==> src/rtl/dmem_lsu_pkg.sv <==
// Shared constants, state encoding and access-legality helper for the data-memory LSU.
package dmem_lsu_pkg;

  localparam int DMEM_SIZE_DEF = 128;
  localparam int TIMEOUT_DEF   = 16;

  localparam logic [2:0] F3_B  = 3'b000;
  localparam logic [2:0] F3_H  = 3'b001;
  localparam logic [2:0] F3_W  = 3'b010;
  localparam logic [2:0] F3_BU = 3'b100;
  localparam logic [2:0] F3_HU = 3'b101;

  typedef enum logic [1:0] {
    S_IDLE = 2'd0,
    S_WAIT = 2'd1,
    S_DONE = 2'd2
  } state_t;

  // Legal = in range, naturally aligned, known size code, and no unsigned store.
  function automatic logic lsu_legal(input logic st, input logic [2:0] f3,
                                     input logic [31:0] a, input int unsigned size);
    logic ok;
    ok = (a < 32'(size));
    case (f3)
      F3_B:         ;
      F3_H:         if (a[0]) ok = 1'b0;
      F3_W:         if (a[1:0] != 2'b00) ok = 1'b0;
      F3_BU, F3_HU: if (st) ok = 1'b0;
      default:      ok = 1'b0;
    endcase
    return ok;
  endfunction

endpackage

==> src/rtl/lsu_align.sv <==
// Byte-lane steering for stores and lane extraction / extension for loads.
module lsu_align
  import dmem_lsu_pkg::*;
(
  input  logic        store_i,
  input  logic [2:0]  funct3_i,
  input  logic [1:0]  addr_lo_i,
  input  logic [31:0] wdata_i,
  input  logic [31:0] drdata_i,
  output logic [3:0]  we_o,
  output logic [31:0] wdata_o,
  output logic [31:0] rdata_o
);

  logic [31:0] w_shift;

  assign w_shift = drdata_i >> {addr_lo_i, 3'b000};

  always_comb begin
    we_o    = 4'b0000;
    wdata_o = wdata_i;
    rdata_o = 32'h0;
    case (funct3_i)
      F3_B: begin
        we_o    = 4'b0001 << addr_lo_i;
        wdata_o = {4{wdata_i[7:0]}};
        rdata_o = {{24{w_shift[7]}}, w_shift[7:0]};
      end
      F3_H: begin
        we_o    = 4'b0011 << addr_lo_i;
        wdata_o = {2{wdata_i[15:0]}};
        rdata_o = {{16{w_shift[15]}}, w_shift[15:0]};
      end
      F3_W: begin
        we_o    = 4'b1111;
        rdata_o = w_shift;
      end
      F3_BU: rdata_o = {24'h0, w_shift[7:0]};
      F3_HU: rdata_o = {16'h0, w_shift[15:0]};
      default: ;
    endcase
    // Loads never write; stores return zero as their result.
    if (!store_i) we_o = 4'b0000;
    else          rdata_o = 32'h0;
  end

endmodule

==> src/rtl/dmem_lsu.sv <==
// Load/store unit: IDLE/WAIT/DONE handshake to a word-wide data memory.
// Optional WAIT abort counter enabled by defining DMEM_LSU_TIMEOUT_EN.
module dmem_lsu
  import dmem_lsu_pkg::*;
#(
  parameter int DMEM_SIZE = DMEM_SIZE_DEF,
  parameter int TIMEOUT   = TIMEOUT_DEF
) (
  input  logic        clk,
  input  logic        reset,
  input  logic        req_i,
  input  logic        store_i,
  input  logic [2:0]  funct3_i,
  input  logic [31:0] addr_i,
  input  logic [31:0] wdata_i,
  output logic [31:0] rdata_o,
  output logic        done_o,
  output logic        err_o,
  output logic        busy_o,
  output logic [31:0] daddr_o,
  output logic [31:0] dwdata_o,
  output logic [3:0]  dwe_o,
  output logic        dce_o,
  input  logic [31:0] drdata_i,
  input  logic        dvalid_i
);

  if (TIMEOUT < 1 || DMEM_SIZE < 4) begin : g_bad_param
    $error("dmem_lsu: TIMEOUT must be >= 1 and DMEM_SIZE >= 4");
  end

  state_t      r_state;
  logic        r_store;
  logic [2:0]  r_f3;
  logic [31:0] r_addr;
  logic [31:0] r_wdata;
  logic [31:0] r_rdata;
  logic        r_err;

  logic        w_legal;
  logic        w_wait;
  logic        w_tmo;
  logic [3:0]  w_we;
  logic [31:0] w_dwdata;
  logic [31:0] w_rdata;

  assign w_legal = lsu_legal(store_i, funct3_i, addr_i, DMEM_SIZE);
  assign w_wait  = (r_state == S_WAIT);

  lsu_align u_align (
    .store_i   (r_store),
    .funct3_i  (r_f3),
    .addr_lo_i (r_addr[1:0]),
    .wdata_i   (r_wdata),
    .drdata_i  (drdata_i),
    .we_o      (w_we),
    .wdata_o   (w_dwdata),
    .rdata_o   (w_rdata)
  );

`ifdef DMEM_LSU_TIMEOUT_EN
  localparam int TW = $clog2(TIMEOUT + 1);
  logic [TW-1:0] r_tcnt;

  // Counts completed WAIT cycles; abort fires on the TIMEOUT-th one.
  always_ff @(posedge clk or negedge reset) begin
    if (!reset)      r_tcnt <= '0;
    else if (w_wait) r_tcnt <= r_tcnt + 1'b1;
    else             r_tcnt <= '0;
  end
  assign w_tmo = w_wait && (r_tcnt == TW'(TIMEOUT - 1));
`else
  assign w_tmo = 1'b0;
`endif

  always_ff @(posedge clk or negedge reset) begin
    if (!reset) begin
      r_state <= S_IDLE;
      r_store <= 1'b0;
      r_f3    <= 3'b000;
      r_addr  <= 32'h0;
      r_wdata <= 32'h0;
      r_rdata <= 32'h0;
      r_err   <= 1'b0;
    end else begin
      case (r_state)
        S_IDLE: if (req_i) begin
          r_store <= store_i;
          r_f3    <= funct3_i;
          r_addr  <= addr_i;
          r_wdata <= wdata_i;
          if (w_legal) begin
            r_state <= S_WAIT;
          end else begin
            r_state <= S_DONE;
            r_err   <= 1'b1;
            r_rdata <= 32'h0;
          end
        end
        S_WAIT: if (dvalid_i) begin
          r_state <= S_DONE;
          r_rdata <= w_rdata;
          r_err   <= 1'b0;
        end else if (w_tmo) begin
          r_state <= S_DONE;
          r_rdata <= 32'h0;
          r_err   <= 1'b1;
        end
        S_DONE:  r_state <= S_IDLE;
        default: r_state <= S_IDLE;
      endcase
    end
  end

  // Memory-side strobes are qualified by WAIT so nothing leaks while idle or on errors.
  assign dce_o    = w_wait;
  assign daddr_o  = w_wait ? {r_addr[31:2], 2'b00} : 32'h0;
  assign dwe_o    = w_wait ? w_we : 4'b0000;
  assign dwdata_o = w_dwdata;
  assign busy_o   = (r_state != S_IDLE);
  assign done_o   = (r_state == S_DONE);
  assign rdata_o  = r_rdata;
  assign err_o    = r_err;

endmodule

==> config.mk <==
export PLATFORM = ihp-sg13g2
export DESIGN_NAME = dmem_lsu
export DESIGN_NICKNAME = d
export VERILOG_FILES = /design/src/rtl/dmem_lsu_pkg.sv /design/src/rtl/lsu_align.sv /design/src/rtl/dmem_lsu.sv
export SDC_FILE = /design/constraint.sdc
export NUM_CORES = 1
export LEC_CHECK = 0
export BUFFER_PORTS_ARGS = -buffer_cell sg13g2_buf_1
export CAP_MARGIN = 20
export CORE_ASPECT_RATIO = 0.75
export CORE_MARGIN = 20
export CORE_UTILIZATION = 56
export CTS_CLUSTER_SIZE = 7
export DETAILED_ROUTE_END_ITERATION = 6
export PLACE_DENSITY = 0.95
export SLEW_MARGIN = 20
export SYNTH_ARGS = -nofsm -noshare
export SYNTH_HDL_FRONTEND = slang
export SYNTH_SLANG_ARGS = --single-unit
==> constraint.sdc <==
create_clock -name clk -period 1.9 [get_ports clk]
set_input_delay 0.38 -clock clk [delete_from_list [all_inputs] [get_ports clk]]
set_output_delay 0.38 -clock clk [all_outputs]
set_load 0.02 [all_outputs]
==> results.json, run 1 <==
{
  "via_per_inst": 5.99,
  "max-clock-path-buffers": 2,
  "leakage_power_of_the_design_nw": 384,
  "report.final.slew_viol_count": 0,
  "fp.dieArea_um2": 30100,
  "cpMaxStageDelayCell": "sg13g2_nor3_1",
  "synth_flop_cell": "sg13g2_dfrbpq_1",
  "final-setup-viol-count": 0,
  "die-width_um": 194,
  "vdd_ir_drop_max_mv": 5.32,
  "cts-hold-fix-buffers": 0,
  "regToRegStartpoint": "r_addr[0]$_DFFE_PN0P_",
  "count_of_final_hold_check_violations": 0,
  "pins_over_their_fanout_limit": 1,
  "design.core.area_um2": 16800,
  "syn_to_final_growth_pct": 22.2,
  "syn-instance-count": 534,
  "start_util_pct": 59.0,
  "cp-end-kind": "output port",
  "n_antenna_cell": 0,
  "total_i_o_pin_count": 208,
  "cp-start-kind": "flip-flop",
  "skew_ns": 0.00447,
  "fin_tns_setup_ns": 0,
  "place.detailed.hpwl_mm": 19.9,
  "synthMostInstantiatedCell": "sg13g2_dfrbpq_1",
  "clock_pin_slew_on_the_worst_setup_and_hold_paths_ns": 0.03,
  "tapCellCount": 0,
  "layout_min_cycle_time_ns": 1.76,
  "synth_top_cells_by_count": "sg13g2_dfrbpq_1, sg13g2_mux2_1, sg13g2_o21ai_1",
  "critPathRequiredTime_ns": 1.52,
  "timing.final.crit_share_pct": 92.8,
  "post-route-cell-area_um2": 12100,
  "worstHoldPathCells": 2,
  "max_freq_ghz": 0.567,
  "routed_wire_length_per_instance_um": 30.3,
  "rows": 29,
  "postRouteAntennaNets": 0,
  "critPathMaxStageDelay_ns": 0.30,
  "first_global_vias": 4973,
  "setup.worst_path.class": "flip-flop to output port",
  "die_y_um": 155,
  "status": "complete, but fails checks",
  "placement.cell_area_um2": 11300,
  "relSlewSlack_pct": 82.9,
  "ff2ff_path_depth": 7,
  "vias": 4697,
  "leftover_overflow_at_the_end_of_global_routing": 0,
  "ys_seq_area_share_pct": 50.8,
  "yosysWarningCount": 1,
  "reg2reg_slack_ns": 0.46,
  "cap_viol_max_count": 0,
  "power.density_cell_area_nw_per_um2": 497,
  "worst_skew_late_latency_ns": 0.29,
  "num-nets-final": 881,
  "cell_chain_of_the_critical_path": "nor3_1 -> buf_2 -> mux2_1 -> buf_1",
  "globalplace.congestion": 0.647,
  "netlist.top_cell.by_area": "sg13g2_dfrbpq_1",
  "cts.htree.levels": 4,
  "violations_in_the_final_reports": "max-fanout violations",
  "timing.hold.worst.class": "input port to flip-flop",
  "number_of_clock_sinks": 103,
  "synthDominantCellAreaShare_pct": 50.8,
  "ff_latch_count_synth": 103,
  "hold_start": "dvalid_i",
  "syn_avg_cell_area_um2": 18.6,
  "post_route_cells_drive_above_1_share_pct": 5.36,
  "drt_wl_total_mm": 23.8,
  "grt_setup_unrepaired": "false",
  "wire_length_of_the_first_global_routing_pass_mm": 35.4,
  "timing_worst_slew_pin_value_ns": 0.429,
  "grt_util_all_layers_pct": 10.5,
  "numPortBuffers": 205,
  "synth_cell_type_count": 31,
  "critical_path.reg2reg.endpoint": "rdata_o[24]$_DFFE_PN0P_",
  "number_of_buffers_created_by_cts": 17,
  "synthTopCellsByArea": "sg13g2_dfrbpq_1, sg13g2_mux2_1, sg13g2_o21ai_1",
  "pin_count_of_the_biggest_net_entering_global_routing": 17,
  "critical_path_peak_fanout": 8,
  "tritoncts": "done",
  "fillerInstances": 734,
  "mappedNetlistArea_um2": 9940,
  "timing.hold.worst_endpoint": "r_state[0]$_DFFE_PN0P_",
  "clock_root_buffer": "sg13g2_buf_8",
  "worst_ep_arrival_time_ns": 1.38,
  "drt_pre_antenna_iters": 5,
  "grt_antenna_before_repair": 0,
  "drt_drc_violations_left": 0,
  "drtIter0Drc": 258
}
## through the flow
| stage | std cells | power (mW) | hold slack, ns | utilization, % | setup slack [ns] |
|---|---|---|---|---|---|
| floorplan | 535 | 3.86 | 0.298 | - | 0.628 |
| global placement | 758 | 4.11 | 0.289 | 67.3 | 0.256 |
| detailed placement | 758 | 4.15 | 0.297 | 67.3 | 0.179 |
| CTS | 784 | 6.05 | 0.252 | 72.1 | 0.0540 |
| global route | 784 | 6.21 | 0.252 | 72.1 | 0.0305 |
| finish | 784 | 6.03 | 0.268 | 72.1 | 0.137 |
## layer usage
layer	share of wire [%]	vias to the layer above	routed length [um]	track usage (%)
Metal1	-	2382	-	-
Metal2	51	2172	12000	25.5
Metal3	46	143	10900	17.3
Metal4	3.5	0	834	0.104
Metal5	0	-	0	0
## power by group
group          internal, mW  switching, mW
Sequential             3.18          0.105
Combinational         0.394          0.461
Clock                  1.27          0.618
## sequential cells by signal (all words and copies together), names as in the netlist
| signal | flops |
|---|---|
| r_addr | 32 |
| r_state | 2 |
| r_f3 | 3 |
| r_wdata | 32 |
| r_store | 1 |
| rdata_o | 32 |
| err_o | 1 |
## worst max-delay path: cells and delay by family, from the launching register on
kind | cells | cell delay, ns
flip-flops | 1 | 0.22
buffers and inverters | 2 | 0.37
AND/OR/NAND/NOR | 1 | 0.30
multiplexers | 1 | 0.20
## how the worst max path moves through the flow
stage | startpoint | end | slack (ns)
6_report | r_f3[2]$_DFFE_PN0P_ | dwdata_o[14] | 0.14
5_1_grt | r_f3[0]$_DFFE_PN0P_ | dwdata_o[14] | 0.03
4_1_cts | r_f3[2]$_DFFE_PN0P_ | dwdata_o[29] | 0.05
3_5_place_dp | addr_i[25] | rdata_o[20]$_DFFE_PN0P_ | 0.18
3_3_place_gp | addr_i[11] | rdata_o[26]$_DFFE_PN0P_ | 0.26
2_1_floorplan | r_addr[0]$_DFFE_PN0P_ | dwe_o[0] | 0.63
## placed cells by master, fill, tap and decap left out, types with 2 or more instances in the layout
cell             synthesis  routed
sg13g2_buf_2            16       8
sg13g2_nor4_2            4       4
sg13g2_nand2b_1          3       3
sg13g2_buf_1            21     264
sg13g2_buf_8             8       2
sg13g2_dfrbpq_1        103     103
sg13g2_nor4_1            2       2
sg13g2_nor2_1           12      11
sg13g2_tielo             1       2
sg13g2_nand2_1          40      40
sg13g2_or2_1             3       3
sg13g2_o21ai_1          59      59
sg13g2_mux2_1           93      93
sg13g2_nor2_2            1       2
sg13g2_nor3_1            2       2
sg13g2_and2_1           31      31
sg13g2_buf_4             5       2
sg13g2_nand3_1          19      19
sg13g2_inv_1            21      30
sg13g2_and4_1            3       3
sg13g2_mux2_2            2       2
sg13g2_buf_16            2      16
sg13g2_nor2b_1          30      30
sg13g2_a21oi_1          43      43
sg13g2_nor2b_2           4       4
## final cells by class
cell class	count	area [um^2]	share of cell area, %
Sequential cell	103	5050	41.6
Inverter	21	114	0.942
Clock buffer	17	749	6.17
Clock inverter	9	49.0	0.404
Timing Repair Buffer	275	2040	16.8
Tie cell	2	14.5	0.120
Multi-Input combinational cell	357	4120	34.0
## kinds of logic after synthesis
group	after synthesis	synth area share (%)
AO/OA/AOI/OAI	103	9.44
flip-flops	103	50.8
AND/OR/NAND/NOR	159	14.6
multiplexers	95	17.4
other	1	0.0730
buffers and inverters	73	7.69
## repair_timing
| item | 4_1_cts | 5_1_grt |
|---|---|---|
| setup endpoints to repair | 0 | 1 |
| gates resized for setup | 0 | 1 |
| setup buffers | 0 | 0 |
No activity file was read; power rests on OpenSTA's default activity.
==> run 2, diff against run 1 <==
--- a/config.mk
+++ b/config.mk
@@ -9,10 +9,10 @@
 export CAP_MARGIN = 20
 export CORE_ASPECT_RATIO = 0.75
 export CORE_MARGIN = 20
-export CORE_UTILIZATION = 56
+export CORE_UTILIZATION = 50
 export CTS_CLUSTER_SIZE = 7
 export DETAILED_ROUTE_END_ITERATION = 6
-export PLACE_DENSITY = 0.95
+export PLACE_DENSITY = 0.91
 export SLEW_MARGIN = 20
 export SYNTH_ARGS = -nofsm -noshare
 export SYNTH_HDL_FRONTEND = slang
==> constraint.sdc (replaced) <==
create_clock -name clk -period 1.8 [get_ports clk]
set_input_delay 0.36 -clock clk [delete_from_list [all_inputs] [get_ports clk]]
set_output_delay 0.36 -clock clk [all_outputs]
set_load 0.02 [all_outputs]
==> run 2 against run 1 <==
  * The run still ends with max-fanout violations unresolved
  * Sequential power up 5%
  * Hold slack worse by 0.016 ns
  * Die area up 9.2%
  * Clock skew decreased by 0.0013 ns
  * Core utilization down 8.2 points
  * Highest routed layer is now Metal5
  * Clock power increased by 6%
==> results.json, run 2 (same netlist as run 1, synthesis figures left out) <==
{
  "die-width_um": 203,
  "leakage_power_of_the_design_nw": 504,
  "place.detailed.hpwl_mm": 19.3,
  "postRouteAntennaNets": 0,
  "power.density_cell_area_nw_per_um2": 523,
  "grt_util_all_layers_pct": 9.28,
  "start_util_pct": 52.3,
  "first_global_vias": 4888,
  "tritoncts": "done",
  "most_common_cell_after_layout_fill_and_taps_aside": "sg13g2_buf_1",
  "timing.hold.worst.class": "input port to flip-flop",
  "grt_setup_unrepaired": "false",
  "clock_pin_slew_on_the_worst_setup_and_hold_paths_ns": 0.03,
  "skew_ns": 0.00321,
  "cts-hold-fix-buffers": 0,
  "max-clock-path-buffers": 2,
  "fp.dieArea_um2": 32900,
  "relSlewSlack_pct": 87.9,
  "critical_path_peak_fanout": 8,
  "drt_pre_antenna_iters": 4,
  "cap_viol_max_count": 0,
  "finish.cell_count_without_fillers": 786,
  "wire_length_of_the_first_global_routing_pass_mm": 34.6,
  "area_occupied_by_multi_input_gates_um2": 4130,
  "grt_antenna_before_repair": 0,
  "syn_to_final_growth_pct": 22.3,
  "tapCellCount": 0,
  "clock_root_buffer": "sg13g2_buf_8",
  "total_i_o_pin_count": 208,
  "cp-end-kind": "output port",
  "regArea_um2": 5050,
  "leftover_overflow_at_the_end_of_global_routing": 0,
  "post_route_cells_drive_above_1_share_pct": 5.22,
  "p_total_mw": 6.35,
  "cts.htree.levels": 4,
  "numPortBuffers": 205,
  "final-setup-viol-count": 0,
  "via_per_inst": 5.83,
  "timing_worst_slew_pin_value_ns": 0.304,
  "report.final.slew_viol_count": 0,
  "number_of_buffers_created_by_cts": 17,
  "worst_skew_late_latency_ns": 0.29,
  "violations_in_the_final_reports": "max-fanout violations",
  "drt_wl_total_mm": 23.0,
  "fillerInstances": 971,
  "most_frequent_cells_in_the_layout": "sg13g2_buf_1, sg13g2_dfrbpq_1, sg13g2_mux2_1",
  "layout_min_cycle_time_ns": 1.71,
  "max_freq_ghz": 0.586,
  "worst_ep_arrival_time_ns": 1.35,
  "numPlacedInstances": 760,
  "design.core.area_um2": 19000,
  "vdd_ir_drop_max_mv": 10.5,
  "post-route-cell-area_um2": 12100,
  "drt_drc_violations_left": 0,
  "die_y_um": 162,
  "critPathRequiredTime_ns": 1.44,
  "count_of_final_hold_check_violations": 0,
  "vias": 4583,
  "cp-start-kind": "flip-flop",
  "num-nets-final": 883,
  "placement.cell_area_um2": 11300,
  "routed_wire_length_per_instance_um": 29.3,
  "pins_over_their_fanout_limit": 1,
  "globalplace.congestion": 0.616,
  "pin_count_of_the_biggest_net_entering_global_routing": 17,
  "fin_tns_setup_ns": 0,
  "final_core_util_pct": 63.9,
  "number_of_clock_sinks": 103,
  "timing.final.crit_share_pct": 94.7,
  "setup.worst_path.class": "flip-flop to output port",
  "n_antenna_cell": 0,
  "status": "complete, but fails checks",
  "rows": 31,
  "drtIter0Drc": 195
}
[run 2: changes by cell type in the layout (fill, tap and decap cells not counted)]
| cell | delta |
|---|---|
| sg13g2_buf_1 | +4 |
| sg13g2_buf_2 | -1 |
| sg13g2_buf_4 | -1 |
| sg13g2_nor3_1 | -1 |
| sg13g2_nor3_2 | +1 |
[run 2: metal layers]
metal	part of all wire [%]	vias up	track usage [%]	routed length, um
Metal5	0.057	-	0	13
Metal4	2.0	2	0.0820	450
Metal3	47	71	15.5	10800
Metal2	51	2119	22.3	11800
Metal1	-	2391	-	-
[run 2: layout make-up]
cell class                 instances  area share (%)
tie                                2           0.119
clock buffer                      17            6.17
multi-input combinational        357            34.0
inverter                          21           0.941
timing repair buffer             277            16.8
sequential                       103            41.5
clock inverter                     9           0.403
[run 2: final timing paths]
| kind | depth (start not counted) | slack, ns | to | from |
|---|---|---|---|---|
| setup / recovery | 5 | 0.09 | daddr_o[26] | r_state[0]$_DFFE_PN0P_ |
| hold / removal | 2 | 0.25 | r_state[0]$_DFFE_PN0P_ | dvalid_i |
| setup reg to reg | 7 | 0.37 | rdata_o[29]$_DFFE_PN0P_ | r_addr[0]$_DFFE_PN0P_ |
| hold reg to reg | 2 | 0.30 | err_o$_DFFE_PN0P_ | err_o$_DFFE_PN0P_ |
| max in group asynchronous | 3 | 0.90 | r_f3[2]$_DFFE_PN0P_ | reset |
| min in group asynchronous | 2 | 0.52 | r_wdata[16]$_DFFE_PN0P_ | reset |
[run 2: power by group]
| group | switching [mW] | internal (mW) | total [mW] |
|---|---|---|---|
| registers | 0.113 | 3.35 | 3.46 |
| clock network | 0.668 | 1.34 | 2.01 |
| logic | 0.463 | 0.414 | 0.877 |
| total | 1.24 | 5.11 | 6.35 |
[run 2: repair_timing]
item                       in CTS  in global routing
setup endpoints to repair       0                  3
setup buffers                   0                  0
resized for setup               0                  3
[run 2: worst max-delay path, stage by stage, from the launching register on]
cell	delay [ns]
sg13g2_dfrbpq_1	0.25
sg13g2_nor2b_2	0.21
sg13g2_buf_1	0.16
sg13g2_buf_1	0.17
sg13g2_and2_1	0.13
sg13g2_buf_1	0.13
[run 2: per-stage QoR]
stage               hold WS (ns)  setup WS (ns)
floorplan                  0.298          0.548
global placement           0.285          0.267
detailed placement         0.288          0.178
CTS                        0.233         0.0533
global route               0.233        0.00498
finish                     0.251         0.0947
==> run 3, diff against run 2 <==
--- a/config.mk
+++ b/config.mk
@@ -8,7 +8,7 @@
 export BUFFER_PORTS_ARGS = -buffer_cell sg13g2_buf_1
 export CAP_MARGIN = 20
 export CORE_ASPECT_RATIO = 0.75
-export CORE_MARGIN = 20
+export CORE_MARGIN = 24
 export CORE_UTILIZATION = 50
 export CTS_CLUSTER_SIZE = 7
 export DETAILED_ROUTE_END_ITERATION = 6
==> constraint.sdc (replaced) <==
create_clock -name clk -period 2.2 [get_ports clk]
set_input_delay 0.44 -clock clk [delete_from_list [all_inputs] [get_ports clk]]
set_output_delay 0.44 -clock clk [all_outputs]
set_load 0.02 [all_outputs]
==> run 3 against run 2 <==
  * The flow still finishes with violations (max-fanout violations)
  * Combinational power fell by 18%
  * Clock power fell by 17%
  * Largest power group unchanged
  * Largest cell class unchanged
  * Cell count fell by 0.76%
  * Clock skew rose by 0.0048 ns
  * Sequential share of layout area rose by 0.29 points
  * Critical path type unchanged
  * Critical path depth fell by 1
==> results.json, run 3 (same netlist as run 1, synthesis figures left out) <==
{
  "metal4_routed_length_um": 537,
  "cp-end-kind": "output port",
  "drtIter0Drc": 205,
  "drt-metal2-wl_mm": 12.5,
  "final-setup-viol-count": 0,
  "n_antenna_cell": 0,
  "leftover_overflow_at_the_end_of_global_routing": 0,
  "via_per_inst": 5.85,
  "grt_antenna_before_repair": 0,
  "postCtsSetupRepairBufs": 0,
  "relSlewSlack_pct": 86.5,
  "pin_count_of_the_biggest_net_entering_global_routing": 17,
  "start_util_pct": 52.1,
  "status": "complete, but fails checks",
  "cap_viol_max_count": 0,
  "metal3_wirelength_mm": 11.5,
  "numPortBuffers": 205,
  "most_common_cell_after_layout_fill_and_taps_aside": "sg13g2_buf_1",
  "pins_over_their_fanout_limit": 1,
  "grt_setup_unrepaired": "false",
  "die-width_um": 211,
  "path_common_cell": "sg13g2_buf_1",
  "worst_ep_arrival_time_ns": 1.54,
  "violations_in_the_final_reports": "max-fanout violations",
  "max-clock-path-buffers": 2,
  "most_frequent_cells_in_the_layout": "sg13g2_buf_1, sg13g2_dfrbpq_1, sg13g2_mux2_1",
  "fillerInstances": 937,
  "worst_skew_late_latency_ns": 0.30,
  "num-nets-final": 877,
  "leakage_power_of_the_design_nw": 522,
  "vdd_ir_drop_max_mv": 10.3,
  "count_of_final_hold_check_violations": 0,
  "vias": 4565,
  "timing.hold.worst.class": "flip-flop to flip-flop",
  "postRouteAntennaNets": 0,
  "fin_tns_setup_ns": 0,
  "wire_length_of_the_first_global_routing_pass_mm": 36.2,
  "skew_ns": 0.00804,
  "busiest_layer": "Metal2",
  "globalplace.congestion": 0.597,
  "die_y_um": 170,
  "cpMaxStageDelayCell": "sg13g2_buf_1",
  "cts.htree.levels": 4,
  "setup.worst_path.class": "flip-flop to output port",
  "max_freq_ghz": 0.504,
  "syn_to_final_growth_pct": 21.4,
  "place.detailed.hpwl_mm": 20.4,
  "cp-start-kind": "flip-flop",
  "final.hold.worst_slack_ns": 0.298,
  "timing.final.crit_share_pct": 90.2,
  "grt.metal3_usage_pct": 15.5,
  "clock_root_buffer": "sg13g2_buf_8",
  "total_i_o_pin_count": 208,
  "design.core.area_um2": 19100,
  "power.density_cell_area_nw_per_um2": 432,
  "tritoncts": "done",
  "drt_pre_antenna_iters": 6,
  "timing_worst_slew_pin_value_ns": 0.338,
  "cts_resized": 0,
  "critPathMaxStageDelay_ns": 0.34,
  "drt_wl_total_mm": 24.5,
  "layout_min_cycle_time_ns": 1.98,
  "report.final.slew_viol_count": 0,
  "cts-hold-fix-buffers": 0,
  "post_route_cells_drive_above_1_share_pct": 4.23,
  "global_route_metal4_usage_pct": 0,
  "routed_wire_length_per_instance_um": 31.5,
  "first_global_vias": 4980,
  "critPathRequiredTime_ns": 1.76,
  "fp.dieArea_um2": 35800,
  "gr-usage-metal2_pct": 21.7,
  "drt_drc_violations_left": 0,
  "number_of_clock_sinks": 103,
  "rows": 31,
  "grt_util_all_layers_pct": 9.12,
  "number_of_buffers_created_by_cts": 17,
  "critical_path_peak_fanout": 8,
  "cell_chain_of_the_critical_path": "nor3_1 -> buf_1 -> mux2_1 -> buf_1",
  "clock_pin_slew_on_the_worst_setup_and_hold_paths_ns": 0.03,
  "tapCellCount": 0
}
[run 3: final timing paths]
path / end / from / slack (ns) / cells after the start
max: dwdata_o[13] / r_f3[0]$_DFFE_PN0P_ / 0.22 / 4
min: rdata_o[7]$_DFFE_PN0P_ / rdata_o[7]$_DFFE_PN0P_ / 0.30 / 2
max reg2reg: rdata_o[5]$_DFFE_PN0P_ / r_addr[0]$_DFFE_PN0P_ / 0.75 / 9
min reg2reg: rdata_o[7]$_DFFE_PN0P_ / rdata_o[7]$_DFFE_PN0P_ / 0.30 / 2
max in group asynchronous: rdata_o[23]$_DFFE_PN0P_ / reset / 1.21 / 3
min in group asynchronous: r_addr[19]$_DFFE_PN0P_ / reset / 0.51 / 1
[run 3: cell type report]
type	instances	area [um^2]	area share [%]
flip-flops and latches	103	5050	41.8
multi-input cells	357	4120	34.1
repair buffers	271	1970	16.3
clock buffers	17	749	6.21
inverters	21	114	0.948
clock inverters	9	49.0	0.406
tie cells	2	14.5	0.120
[run 3: report_power, final]
| part | total [mW] | internal (mW) | switching (mW) |
|---|---|---|---|
| Clock | 1.66 | 1.10 | 0.561 |
| Sequential | 2.83 | 2.74 | 0.0865 |
| Combinational | 0.721 | 0.331 | 0.391 |
[run 3: through the flow]
stage	power [mW]	std cells	util, %	cell area (um^2)	setup slack [ns]
3_3_place_gp	3.54	754	59.1	11300	0.561
5_1_grt	5.39	780	63.3	12100	0.0825
3_5_place_dp	3.57	754	59.1	11300	0.480
2_1_floorplan	3.33	535	-	9940	0.868
6_report	5.21	780	63.3	12100	0.216
4_1_cts	5.24	780	63.3	12100	0.201
[run 3: critical path: cells and delay by family (launching register included)]
| kind | cells | cell delay (ns) |
|---|---|---|
| buffers and inverters | 2 | 0.47 |
| muxes | 1 | 0.22 |
| DFF | 1 | 0.23 |
| and+or+nand+nor | 1 | 0.32 |
[run 3: layer usage]
| layer | share of wire (%) | vias up |
|---|---|---|
| Metal3 | 47 | 93 |
| Metal1 | - | 2377 |
| Metal2 | 51 | 2095 |
| Metal4 | 2.2 | 0 |
| Metal5 | 0 | - |
